File: src/rtl/uart_tx_arbiter_if.sv
`default_nettype none
// ============================================================================
// Module   : uart_tx_arbiter_if
// Brief    : Requester handshakes plus UART transmitter control for the arbiter.
// Revision : 1.0 - initial release
// ============================================================================
interface uart_tx_arbiter_if;
    logic       req0_valid;
    logic [7:0] req0_data;
    logic       req0_last;
    logic       req0_ready;
    logic       req1_valid;
    logic [7:0] req1_data;
    logic       req1_last;
    logic       req1_ready;
    logic       tx_start;
    logic [7:0] tx_data;
    logic       tx_busy;
    logic [1:0] grant;
    logic       tx_err;

    // Arbiter side
    modport slave (
        input  req0_valid, req0_data, req0_last,
        input  req1_valid, req1_data, req1_last,
        input  tx_busy,
        output req0_ready, req1_ready,
        output tx_start, tx_data, grant, tx_err
    );

    // Requester / transmitter side
    modport master (
        output req0_valid, req0_data, req0_last,
        output req1_valid, req1_data, req1_last,
        output tx_busy,
        input  req0_ready, req1_ready,
        input  tx_start, tx_data, grant, tx_err
    );
endinterface
`default_nettype wire

File: src/rtl/uart_tx_arbiter.sv
`default_nettype none
// ============================================================================
// Module   : uart_tx_arbiter
// Brief    : Round-robin, frame-locked sharing of one UART transmitter by two
//            byte-stream requesters, with a tx_busy rise timeout.
// Revision : 1.0 - initial release
// ============================================================================
module uart_tx_arbiter #(
    parameter int BUSY_TIMEOUT = 16
) (
    input  wire logic          clk25MHz,
    input  wire logic          rst_n,
    uart_tx_arbiter_if.slave   bus
);

    localparam int c_CNT_W = $clog2(BUSY_TIMEOUT + 1);
    localparam logic [c_CNT_W-1:0] c_CNT_LAST = c_CNT_W'(BUSY_TIMEOUT - 1);

    typedef enum logic [1:0] {
        S_IDLE      = 2'd0,
        S_ISSUE     = 2'd1,
        S_WAIT_BUSY = 2'd2,
        S_WAIT_DONE = 2'd3
    } state_t;

    state_t             r_state;
    state_t             w_state_nxt;
    logic               r_prio;
    logic               w_prio_nxt;
    logic [1:0]         r_grant;
    logic [1:0]         w_grant_nxt;
    logic               r_tx_start;
    logic               w_tx_start_nxt;
    logic               r_tx_err;
    logic               w_tx_err_nxt;
    logic [7:0]         r_tx_data;
    logic               r_last_q;
    logic [c_CNT_W-1:0] r_cnt;
    logic [c_CNT_W-1:0] w_cnt_nxt;
    logic               w_load;
    logic               w_req0_ready;
    logic               w_req1_ready;
    logic               w_owner_valid;
    logic [7:0]         w_sel_data;
    logic               w_sel_last;

    assign w_owner_valid = r_grant[1] ? bus.req1_valid : bus.req0_valid;
    assign w_sel_data    = r_grant[1] ? bus.req1_data  : bus.req0_data;
    assign w_sel_last    = r_grant[1] ? bus.req1_last  : bus.req0_last;

    always_ff @(posedge clk25MHz or negedge rst_n) begin
        if (!rst_n) begin
            r_state    <= S_IDLE;
            r_prio     <= 1'b0;
            r_grant    <= 2'b00;
            r_tx_start <= 1'b0;
            r_tx_err   <= 1'b0;
            r_tx_data  <= 8'h00;
            r_last_q   <= 1'b0;
            r_cnt      <= '0;
        end else begin
            r_state    <= w_state_nxt;
            r_prio     <= w_prio_nxt;
            r_grant    <= w_grant_nxt;
            r_tx_start <= w_tx_start_nxt;
            r_tx_err   <= w_tx_err_nxt;
            r_cnt      <= w_cnt_nxt;
            if (w_load) begin
                r_tx_data <= w_sel_data;
                r_last_q  <= w_sel_last;
            end
        end
    end

    always_comb begin
        w_state_nxt    = r_state;
        w_prio_nxt     = r_prio;
        w_grant_nxt    = r_grant;
        w_tx_start_nxt = 1'b0;
        w_tx_err_nxt   = 1'b0;
        w_cnt_nxt      = r_cnt;
        w_load         = 1'b0;
        w_req0_ready   = 1'b0;
        w_req1_ready   = 1'b0;

        case (r_state)
            S_IDLE: begin
                if (bus.req0_valid || bus.req1_valid) begin
                    w_state_nxt = S_ISSUE;
                    if (bus.req0_valid && bus.req1_valid)
                        w_grant_nxt = r_prio ? 2'b10 : 2'b01;
                    else
                        w_grant_nxt = bus.req1_valid ? 2'b10 : 2'b01;
                end
            end
            S_ISSUE: begin
                if (w_owner_valid) begin
                    w_req0_ready   = r_grant[0];
                    w_req1_ready   = r_grant[1];
                    w_load         = 1'b1;
                    w_tx_start_nxt = 1'b1;
                    w_cnt_nxt      = '0;
                    w_state_nxt    = S_WAIT_BUSY;
                end else begin
                    // Owner walked away mid-frame: hand the line to the other side.
                    w_grant_nxt = 2'b00;
                    w_prio_nxt  = r_grant[0];
                    w_state_nxt = S_IDLE;
                end
            end
            S_WAIT_BUSY: begin
                if (bus.tx_busy) begin
                    w_state_nxt = S_WAIT_DONE;
                end else if (r_cnt == c_CNT_LAST) begin
                    // Counter stops at BUSY_TIMEOUT; the byte is treated as sent.
                    w_cnt_nxt    = r_cnt + 1'b1;
                    w_tx_err_nxt = 1'b1;
                    w_state_nxt  = S_WAIT_DONE;
                end else begin
                    w_cnt_nxt = r_cnt + 1'b1;
                end
            end
            S_WAIT_DONE: begin
                if (!bus.tx_busy) begin
                    if (r_last_q) begin
                        w_grant_nxt = 2'b00;
                        w_prio_nxt  = r_grant[0];
                        w_state_nxt = S_IDLE;
                    end else begin
                        w_state_nxt = S_ISSUE;
                    end
                end
            end
            default: begin
                w_grant_nxt = 2'b00;
                w_state_nxt = S_IDLE;
            end
        endcase
    end

    assign bus.req0_ready = w_req0_ready;
    assign bus.req1_ready = w_req1_ready;
    assign bus.tx_start   = r_tx_start;
    assign bus.tx_data    = r_tx_data;
    assign bus.grant      = r_grant;
    assign bus.tx_err     = r_tx_err;

endmodule
`default_nettype wire

File: src/flat_wrapper.sv
// flat-port wrapper written by rule: the top's interface ports become plain ports
module uart_tx_arbiter_flat 
#(
    parameter int BUSY_TIMEOUT = 16
)
  (clk25MHz, rst_n, bus_req0_valid, bus_req0_data, bus_req0_last, bus_req1_valid, bus_req1_data, bus_req1_last, bus_tx_busy, bus_req0_ready, bus_req1_ready, bus_tx_start, bus_tx_data, bus_grant, bus_tx_err);
  uart_tx_arbiter_if bus_i ();
  input  wire logic clk25MHz;
  input  wire logic rst_n;
  input wire logic [$bits(bus_i.req0_valid)-1:0] bus_req0_valid;
  input wire logic [$bits(bus_i.req0_data)-1:0] bus_req0_data;
  input wire logic [$bits(bus_i.req0_last)-1:0] bus_req0_last;
  input wire logic [$bits(bus_i.req1_valid)-1:0] bus_req1_valid;
  input wire logic [$bits(bus_i.req1_data)-1:0] bus_req1_data;
  input wire logic [$bits(bus_i.req1_last)-1:0] bus_req1_last;
  input wire logic [$bits(bus_i.tx_busy)-1:0] bus_tx_busy;
  output wire logic [$bits(bus_i.req0_ready)-1:0] bus_req0_ready;
  output wire logic [$bits(bus_i.req1_ready)-1:0] bus_req1_ready;
  output wire logic [$bits(bus_i.tx_start)-1:0] bus_tx_start;
  output wire logic [$bits(bus_i.tx_data)-1:0] bus_tx_data;
  output wire logic [$bits(bus_i.grant)-1:0] bus_grant;
  output wire logic [$bits(bus_i.tx_err)-1:0] bus_tx_err;
  assign bus_i.req0_valid = bus_req0_valid;
  assign bus_i.req0_data = bus_req0_data;
  assign bus_i.req0_last = bus_req0_last;
  assign bus_i.req1_valid = bus_req1_valid;
  assign bus_i.req1_data = bus_req1_data;
  assign bus_i.req1_last = bus_req1_last;
  assign bus_i.tx_busy = bus_tx_busy;
  assign bus_req0_ready = bus_i.req0_ready;
  assign bus_req1_ready = bus_i.req1_ready;
  assign bus_tx_start = bus_i.tx_start;
  assign bus_tx_data = bus_i.tx_data;
  assign bus_grant = bus_i.grant;
  assign bus_tx_err = bus_i.tx_err;
  uart_tx_arbiter #(.BUSY_TIMEOUT(BUSY_TIMEOUT)) u_core (.clk25MHz(clk25MHz), .rst_n(rst_n), .bus(bus_i));
endmodule
File: config.mk
export PLATFORM = ihp-sg13g2
export DESIGN_NAME = uart_tx_arbiter_flat
export DESIGN_NICKNAME = d
export VERILOG_FILES = /design/src/rtl/uart_tx_arbiter_if.sv /design/src/rtl/uart_tx_arbiter.sv /design/src/flat_wrapper.sv
export SDC_FILE = /design/constraint.sdc
export NUM_CORES = 1
export LEC_CHECK = 0
export ABC_AREA = 1
export BUFFER_PORTS_ARGS = -buffer_cell sg13g2_buf_4
export CORE_AREA = 22 22 94 97
export CTS_CLUSTER_DIAMETER = 40
export DETAILED_ROUTE_END_ITERATION = 7
export DIE_AREA = 0 0 116 119
export PLACE_DENSITY_LB_ADDON = 0.3
export SLEW_MARGIN = 5
export SYNTH_ARGS = -nofsm -noshare
export SYNTH_HDL_FRONTEND = slang
export SYNTH_SLANG_ARGS = --single-unit
File: constraint.sdc
create_clock -name clk25MHz -period 0.8 [get_ports clk25MHz]
set_input_delay 0.16 -clock clk25MHz [delete_from_list [all_inputs] [get_ports clk25MHz]]
set_output_delay 0.16 -clock clk25MHz [all_outputs]
set_load 0.01 [all_outputs]
==> After elaboration in Yosys (flattened, before gate mapping) <==
Cells that the tools add are included.
{ "word_totals": {"reg_bits": 21, "in_bits": 23, "out_inout_bits": 14, "wordCells": 64} }
{ "classes": {"addsub": 1, "n_eq_ne": 11, "muxes": 34, "reduce_logical": 10} }
{ "ops": {"columns": ["cell", "count"], "rows": [
  ["2-bit 2-to-1 mux", 12],
  ["1-bit 2-to-1 mux", 15],
  ["5-bit 2-to-1 mux", 2],
  ["5-bit case mux with 2 select lines", 1],
  ["8-bit 2-to-1 mux", 1],
  ["2-bit case mux with 4 select lines", 1],
  ["2-bit by 1-bit inequality test with 1-bit output, second input constant", 3],
  ["2-bit inequality test, second input constant", 3],
  ["2-bit case mux with 3 select lines", 1],
  ["3-bit AND reduction", 2],
  ["5-bit by 1-bit adder with 5-bit output, second input constant", 1],
  ["5-bit by 4-bit == test with 1-bit output, second input constant", 1],
  ["5-bit AND reduction", 1],
  ["2-bit == test, second input constant", 2],
  ["4-bit AND reduction", 1],
  ["2-bit nonzero test", 2],
  ["3-bit by 2-bit inequality test with 1-bit output, second input constant", 1],
  ["3-bit nonzero test", 1],
  ["2-bit by 1-bit == test with 1-bit output, second input constant", 1],
  ["2-bit logical NOT", 1],
  ["1-bit case mux with 2 select lines", 1],
  ["1-bit logical AND", 1],
  ["1-bit logical OR", 1]
]} }

==> Depth between registers and ports, before layout <==
Gate-level depths: netlist (run 1).
{ "depth": {"ltp_word": 4, "mapped_depth": 9, "mapped_depth_nobuf": 9} }

==> Worst setup path before layout (run 1) <==
No wires, ideal clock.
{ "synth_timing": {"path_kind": "register to output", "start": "reg u_core.r_state[0]", "end": "out bus_req0_ready", "arrival_time_ps": 677, "required_time_ps": 640, "setup_slack_ps": -37, "path_stages_with_launch": 6, "path_buffers": 1, "path_cell_list": "dfrbpq_1 -> inv_1 -> nor2_1 -> nand2_2 -> buf_4 -> nor2_1"} }
{ "synth_via": {"elab_chain_cells": 2} }
{ "synth_lines": {"columns": ["item", "line_no", "rtl"], "rows": [
  ["from (decl)", "uart_tx_arbiter.sv:26", "state_t r_state;"],
  ["from (signal assigned)", "uart_tx_arbiter.sv:62", "r_state <= w_state_nxt;"],
  ["2-bit by 1-bit == test with 1-bit output", "uart_tx_arbiter.sv:86", "case (r_state)"],
  ["1-bit 2-to-1 mux", "uart_tx_arbiter.sv:86", null],
  ["to (decl)", "flat_wrapper.sv:17", "output wire logic [$bits(bus_i.req0_ready)-1:0] bus_req0_ready;"]
]} }
Every way passes these cells.

==> Worst setup path after layout (run 1) <==
{ "layout_timing": {"start": "reg u_core.r_grant[1] (netlist: u_core.bus.grant[1])", "end": "out bus_req0_ready"} }
{ "layout_via": {"elab_chain_cells": 3} }
{ "layout_lines": {"columns": ["item", "line_no", "rtl"], "rows": [
  ["from (decl)", "uart_tx_arbiter.sv:30", "logic [1:0] r_grant;"],
  ["from (signal assigned)", "uart_tx_arbiter.sv:64", "r_grant <= w_grant_nxt;"],
  ["1-bit 2-to-1 mux", "uart_tx_arbiter.sv:47", "assign w_owner_valid = r_grant[1] ? bus.req1_valid : bus.req0_valid;"],
  ["1-bit 2-to-1 mux", "uart_tx_arbiter.sv:97", "if (w_owner_valid) begin"],
  ["1-bit 2-to-1 mux", "uart_tx_arbiter.sv:86", null]
]} }
Every way passes these cells.

==> metrics.log, run 1 <==
INFO  metric power.leakage = 155.3 nW
INFO  metric starting_density_of_the_core = 0.3847
INFO  metric number_of_max_fanout_violations_in_the_final_report = 0
INFO  metric count_of_vias_placed_by_the_detailed_router = 1056
INFO  metric post_synth_num_cell_types = 18
INFO  metric setup.reg_to_reg.worst_slack = -0.14 ns
INFO  metric routabilityCongestion = 0.5530
INFO  metric drtAntennaViolNets = 0
INFO  metric layout-area-overhead-vs-synth = 53.17%
INFO  metric globalRouteOverflowTotal = 0
INFO  metric finish.cell_count_without_fillers = 210
INFO  metric cp_common_cell = sg13g2_nand2_2
INFO  metric status = complete, but fails checks
INFO  metric timing_worst_slew_pin_value = 0.1540 ns
INFO  metric synth.top_cell.area_share = 0.5207
INFO  metric finalWorstSetupSlack = -0.1666 ns
INFO  metric antenna_found_initial = 0
INFO  metric port_buffers = 36
INFO  metric first_global_vias = 1123
INFO  metric mappedNetlistNets = 159
INFO  metric nNetsFinal = 232
INFO  metric timing.final.setup_violations = 21
INFO  metric timing.critical_path.slowest_stage_cell = sg13g2_dfrbpq_2
INFO  metric via_count_normalized_by_instance_count = 5.029
INFO  metric finalWorstPathRequiredPeriod = 0.9666 ns
INFO  metric p_int = 3.360 mW
INFO  metric grt_first_pass_wirelength = 6.933 mm
INFO  metric fin_worst_skew = 0.001597 ns
INFO  metric clk_latency = 0.19 ns
INFO  metric cts_made_buffers = 5
INFO  metric clk_path_buf_depth = 2
INFO  metric setup.worst_path.class = reg -> out
INFO  metric num_tap_cells = 0
INFO  metric final_layout_size_suffix_gt1_frac = 0.3952
INFO  metric grt_setup_unrepaired = true
INFO  metric cts_tree = built
INFO  metric yosys.area.top_type = sg13g2_dfrbpq_1
INFO  metric place_inst = 195
INFO  metric finalWirelength = 4.480 mm
INFO  metric cts.hold.buffers_added = 0
INFO  metric synth-seq-cells = 21
INFO  metric maxSlewHeadroom = 0.9386
INFO  metric coreArea = 5137 sq um
INFO  metric die-height = 119 microns
INFO  metric synth.most_common_cell = sg13g2_nand2_1
INFO  metric violations = setup timing
INFO  metric timing.critical_path.cells = nand2_2 -> o21ai_1 -> nand2_2 -> buf_8 -> nor2_2 -> buf_4
INFO  metric synthTopCellsByCount = sg13g2_nand2_1 (32), sg13g2_o21ai_1 (22), sg13g2_dfrbpq_1 (21)
INFO  metric clockPowerShare = 0.101
INFO  metric metal3WireLength = 1.872 mm
INFO  metric post_synth_instance_area = 1976 sq um
INFO  metric setup_tns = -2.081 ns
INFO  metric groute.usage.overall = 0.04523
INFO  metric max_slew_vio_count = 0
INFO  metric dominantRegCellSynth = sg13g2_dfrbpq_1
INFO  metric wl_cell = 21.33 microns
INFO  metric clock_tree.htree_level_count = 2
INFO  metric power_switching = 1.365 mW
INFO  metric critPathCaptureType = output pin
INFO  metric clock_sink_count = 21
INFO  metric dieWidth = 116 microns
INFO  metric timing.rr.start = u_core.bus.grant[1]$_DFFE_PN0P_
INFO  metric hold_violations = 0
INFO  metric finalCritPeriodShare = 1.208
INFO  metric endpoint_of_the_worst_register_to_register_path = u_core.bus.tx_data[4]$_DFFE_PN0P_
INFO  metric hold-worst-slack = 0.1734 ns
INFO  metric cts.reportedPaths.clkPinSlew = 0.04 ns
INFO  metric dr_wl_metal4 = 54 microns
INFO  metric critical_path.startpoint_type = flip-flop
INFO  metric synth.avg_cell_area = 14.53 sq um
INFO  metric detailed_place_hpwl = 3.488 mm
INFO  metric synthesized_instance_count = 136
INFO  metric critPathBufInv = 2
INFO  metric max_cap_check_violation_count = 0
INFO  metric yosys-top-cells-area = sg13g2_dfrbpq_1 (52%), sg13g2_nand2_1 (12%), sg13g2_o21ai_1 (10%), sg13g2_nand2b_1 (4.6%), sg13g2_nand3_1 (3.7%)
INFO  metric seq_power_share = 0.463
INFO  metric worstPathArrival = 0.81 ns
INFO  metric seq_area_frac_synth = 0.5207
INFO  metric p_sw_frac = 0.2889
INFO  metric drc_violation_count_after_routing = 0
INFO  metric insertedDiodeCount = 0
INFO  metric placementRows = 19
INFO  metric critPathRequiredTime = 0.64 ns
INFO  metric wire_length_the_detailed_router_placed_on_metal2 = 2.553 mm
INFO  metric power.density = 1561 nW/um^2
INFO  metric hold_path.class = in -> async
INFO  metric die-area = 13800 sq um
INFO  metric grt_max_degree = 9
INFO  metric dp_slack = -0.07648 ns
INFO  metric drc_violation_total_after_the_first_tritonroute_iteration = 60
INFO  metric ys_warn_count = 1
INFO  metric ctsRootBufferMaster = sg13g2_buf_4
INFO  metric worstSetupPathDepth = 6
INFO  metric initial_drt_pass_iterations = 4
INFO  metric max_freq = 1035 MHz
INFO  metric power.combinational.fraction = 0.436
INFO  metric ioPinCount = 37
INFO  metric reg2regPathDepth = 8
INFO  metric setup_crit_start = u_core.bus.grant[1]$_DFFE_PN0P_
INFO  metric largest_voltage_drop_on_the_vdd_net = 0.01924 V
INFO  metric worst_path_largest_cell_delay = 0.20 ns
INFO  metric maximum_fanout_encountered_on_the_critical_timing_path = 3
INFO  metric cpLargestDelayFamily = flip-flops
per-stage QoR:
| stage | area, sq um | util | power, mW |
|---|---|---|---|
| floorplan | 1981 | - | 2.967 |
| global placement | 2684 | 0.5224 | 3.669 |
| detailed placement | 2684 | 0.5224 | 3.746 |
| CTS | 2938 | 0.5719 | 4.530 |
| global route | 3026 | 0.5892 | 5.003 |
| finish | 3026 | 0.5892 | 4.726 |
kinds of logic (layout without fill, tap and decap cells):
group           Yosys count  after routing  share of synthesized area
simple gates             70             70                     0.2883
compound gates           26             26                     0.1194
flops                    21             21                     0.5207
buf+inv                  19             93                    0.07163
worst register-to-register path, stage delays in order, from the launching register on:
cell and delay [ns]:
sg13g2_dfrbpq_2 0.20, sg13g2_nand2_2 0.05, sg13g2_o21ai_1 0.05, sg13g2_nand2_2 0.08, sg13g2_buf_8 0.09, sg13g2_buf_1 0.07, sg13g2_buf_8 0.08, sg13g2_buf_8 0.08
sg13g2_o21ai_1 0.10
power groups by stage:
stage | Combinational (mW) | Sequential [mW] | Clock [mW]
3_3_place_gp | 1.49 | 2.17 | 0
3_5_place_dp | 1.56 | 2.19 | 0
6_report | 2.06 | 2.19 | 0.477
2_1_floorplan | 0.773 | 2.19 | 0
4_1_cts | 1.86 | 2.18 | 0.493
5_1_grt | 2.26 | 2.22 | 0.526
cells in the final DEF, fill, tap and decap left out, drive strengths merged:
master | synthesis | layout
a21oi | 4 | 4
and2 | 1 | 1
buf | 5 | 76
dfrbpq | 21 | 21
inv | 14 | 17
nand2 | 35 | 35
nand2b | 10 | 10
nand3 | 8 | 8
nor2 | 11 | 11
nor2b | 3 | 3
nor3 | 2 | 2
o21ai | 22 | 22
sequential cells by signal, indices dropped and copies added, names as in the netlist:
signal and flops:
u_core.bus.grant 2, u_core.bus.tx_err 1, u_core.r_last_q 1, u_core.r_prio 1, u_core.r_cnt 5, u_core.bus.tx_start 1, u_core.r_state 2, u_core.bus.tx_data 8
what timing repair did:
item	in CTS	in global routing
gates resized for setup	22	22
endpoints found under the setup margin	20	24
setup buffers	9	3
pin swaps	11	11
routing by layer:
layer | global-route usage | share of wire | vias to the layer above
Metal5 | 0 | 0 | -
Metal1 | - | - | 597
Metal4 | 0.0003515 | 0.012 | 0
Metal3 | 0.06870 | 0.42 | 13
Metal2 | 0.1192 | 0.57 | 446
cell type report:
type                            count  area [sq um]
Clock inverter                      3         16.33
Sequential cell                    21          1034
Timing Repair Buffer               71         952.6
Multi-Input combinational cell     96         854.6
Fill cell                         283          2110
Clock buffer                        5         72.58
Inverter                           14         96.16
worst max path at each step:
stage	to	slack, ns
after floorplan	bus_req0_ready	0.008
after global placement	u_core.r_cnt[3]$_DFFE_PN0P_	-0.05
after detailed placement	u_core.r_cnt[1]$_DFFE_PN0P_	-0.08
after CTS	bus_req0_ready	-0.18
after global routing	bus_req0_ready	-0.23
final	bus_req0_ready	-0.17
Note: power is estimated with default switching activity, not from simulation.
==> run 2: changes to the inputs <==
CORE_AREA = 22 22 96 99   (was 22 22 94 97)
DIE_AREA = 0 0 118 121   (was 0 0 116 119)
==> run 2 against run 1 <==
The run still ends with setup timing unresolved. Register-to-register slack worse by 0.04 ns. Core utilization is 4.0 points lower. First-iteration DRC count is 25% higher. Die area is 3.4% higher. Power is 1.4% higher. Clock skew is 0.0046 ns higher. Count of clock-buffer cells in the layout stayed put. Clock power is 2% higher. Combinational power is 3% higher. Largest cell class unchanged.
==> metrics.log, run 2 (same netlist as run 1, synthesis figures left out) <==
INFO  metric layout-area-overhead-vs-synth = 55.28%
INFO  metric metal3WireLength = 2.044 mm
INFO  metric highest-signal-layer = Metal4
INFO  metric wl_cell = 21.55 microns
INFO  metric violations = setup timing
INFO  metric finalWirelength = 4.547 mm
INFO  metric place_inst = 191
INFO  metric p_int = 3.403 mW
INFO  metric largest_voltage_drop_on_the_vdd_net = 0.01690 V
INFO  metric status = complete, but fails checks
INFO  metric multi_input_area = 856.4 sq um
INFO  metric setup.reg_to_reg.worst_slack = -0.18 ns
INFO  metric fin_worst_skew = 0.006179 ns
INFO  metric clk_latency = 0.19 ns
INFO  metric finalWorstSetupSlack = -0.1972 ns
INFO  metric hold_violations = 0
INFO  metric clk_path_buf_depth = 2
INFO  metric fill_cell_total_of_the_finished_layout = 315
INFO  metric power_switching = 1.386 mW
INFO  metric stdcell_area = 3068 sq um
INFO  metric layout_common_cells = sg13g2_buf_4 (41), sg13g2_nand2_1 (25), sg13g2_o21ai_1 (22), sg13g2_buf_1 (19), sg13g2_dfrbpq_1 (18)
INFO  metric grt_setup_unrepaired = true
INFO  metric layout.cells.most_common = sg13g2_buf_4
INFO  metric cts_tree = built
INFO  metric dr_wl_metal4 = 198 microns
INFO  metric dpl_cell_area = 2662 sq um
INFO  metric drc_violation_total_after_the_first_tritonroute_iteration = 75
INFO  metric initial_drt_pass_iterations = 4
INFO  metric detailed_place_hpwl = 3.352 mm
INFO  metric power.density = 1561 nW/um^2
INFO  metric drc_violation_count_after_routing = 0
INFO  metric clock_sink_count = 21
INFO  metric clockPowerShare = 0.102
INFO  metric finalWorstPathRequiredPeriod = 0.9972 ns
INFO  metric maximum_fanout_encountered_on_the_critical_timing_path = 3
INFO  metric ioPinCount = 37
INFO  metric insertedDiodeCount = 0
INFO  metric setup.worst_path.class = reg -> out
INFO  metric endpoint_of_the_worst_register_to_register_path = u_core.r_cnt[0]$_DFFE_PN0P_
INFO  metric max_cap_check_violation_count = 0
INFO  metric timing.rr.start = u_core.bus.grant[1]$_DFFE_PN0P_
INFO  metric port_buffers = 36
INFO  metric p_sw_frac = 0.2895
INFO  metric maxSlewHeadroom = 0.9317
INFO  metric ctsRootBufferMaster = sg13g2_buf_4
INFO  metric worstPathArrival = 0.84 ns
INFO  metric power.leakage = 182.3 nW
INFO  metric hold-worst-slack = 0.1736 ns
INFO  metric setup_crit_start = u_core.bus.grant[1]$_DFFE_PN0P_
INFO  metric die-height = 121 microns
INFO  metric drtAntennaViolNets = 0
INFO  metric coreArea = 5588 sq um
INFO  metric grt_first_pass_wirelength = 6.933 mm
INFO  metric timing_worst_slew_pin_value = 0.1712 ns
INFO  metric max_slew_vio_count = 0
INFO  metric groute.usage.overall = 0.04479
INFO  metric number_of_max_fanout_violations_in_the_final_report = 0
INFO  metric die-area = 14280 sq um
INFO  metric cts_made_buffers = 5
INFO  metric dp_slack = -0.07745 ns
INFO  metric first_global_vias = 1107
INFO  metric critical_path.startpoint_type = flip-flop
INFO  metric globalRouteOverflowTotal = 0
INFO  metric num_tap_cells = 0
INFO  metric cts.reportedPaths.clkPinSlew = 0.04 ns
INFO  metric starting_density_of_the_core = 0.3536
INFO  metric hold_path.class = in -> async
INFO  metric dieWidth = 118 microns
INFO  metric layout.area.seq = 1034 sq um
INFO  metric finalCritPeriodShare = 1.246
INFO  metric antenna_found_initial = 0
INFO  metric grt_max_degree = 9
INFO  metric via_count_normalized_by_instance_count = 5.341
INFO  metric seq_power_share = 0.453
INFO  metric nNetsFinal = 233
INFO  metric critPathRequiredTime = 0.64 ns
INFO  metric critPathCaptureType = output pin
INFO  metric worstSetupEndpoint = bus_req0_ready
INFO  metric count_of_vias_placed_by_the_detailed_router = 1127
INFO  metric pnr_total_power = 4.790 mW
INFO  metric clock_tree.htree_level_count = 2
INFO  metric reg2regPathDepth = 8
INFO  metric max_freq = 1003 MHz
INFO  metric routabilityCongestion = 0.5805
INFO  metric timing.final.setup_violations = 23
INFO  metric number_of_flip_flops_under_the_largest_register_name = 8
INFO  metric wire_length_the_detailed_router_placed_on_metal2 = 2.304 mm
INFO  metric placementRows = 20
INFO  metric finish.cell_count_without_fillers = 211
INFO  metric final_layout_size_suffix_gt1_frac = 0.4076
INFO  metric power.combinational.fraction = 0.445
[run 2: cell types whose count changed in the layout (fill, tap and decap cells not counted), sizes merged]
cell	previous run	this run
buf	76	77
[run 2: repair_timing]
action / in CTS / in global routing
pin swaps: 16 / 8
gates cloned: 0 / 0
setup buffers: 8 / 9
hold buffers: 0 / 0
gates resized for setup: 28 / 14
endpoints found under the hold margin: 0 / 0
endpoints found under the setup margin: 19 / 24
[run 2: worst max-delay path, stage by stage, from the launching register on]
cell and delay [ns]:
sg13g2_dfrbpq_2 0.20, sg13g2_o21ai_1 0.13, sg13g2_nand2_2 0.08, sg13g2_buf_2 0.09, sg13g2_nor2_2 0.06, sg13g2_buf_8 0.08
[run 2: through the flow]
stage                     setup TNS (ns)  utilization
after global routing              -4.333       0.5490
after global placement           -0.5638       0.4763
final                             -2.838       0.5490
after floorplan                        0            -
after CTS                         -1.982       0.5312
after detailed placement         -0.7819       0.4763
[run 2: metal layers]
| metal | track usage | up-vias |
|---|---|---|
| Metal1 | - | 597 |
| Metal2 | 0.1135 | 495 |
| Metal3 | 0.07148 | 35 |
| Metal4 | 0 | 0 |
| Metal5 | 0 | - |
[run 2: area by class of cell]
| class | instances | area share |
|---|---|---|
| clock inverter | 3 | 0.005322 |
| sequential | 21 | 0.3371 |
| inverter | 14 | 0.03253 |
| timing repair buffer | 72 | 0.3223 |
| multi-input combinational | 96 | 0.2791 |
| clock buffer | 5 | 0.02365 |
[run 2: power by group through the flow]
stage	Clock [mW]	Sequential, mW	Combinational (mW)
6_report	0.488	2.17	2.13
4_1_cts	0.508	2.18	1.94
5_1_grt	0.552	2.21	2.32
2_1_floorplan	0	2.19	0.773
3_3_place_gp	0	2.18	1.49
3_5_place_dp	0	2.19	1.53
[run 2: worst min path at each step]
stage,cells past startpoint,startpoint,end
3_3_place_gp,2,u_core.r_cnt[4]$_DFFE_PN0P_,u_core.r_cnt[4]$_DFFE_PN0P_
5_1_grt,1,rst_n,u_core.bus.tx_data[4]$_DFFE_PN0P_
6_report,1,rst_n,u_core.bus.tx_data[4]$_DFFE_PN0P_
3_5_place_dp,2,u_core.r_cnt[4]$_DFFE_PN0P_,u_core.r_cnt[4]$_DFFE_PN0P_
4_1_cts,1,rst_n,u_core.bus.tx_data[4]$_DFFE_PN0P_
2_1_floorplan,0,rst_n,u_core.bus.grant[0]$_DFFE_PN0P_
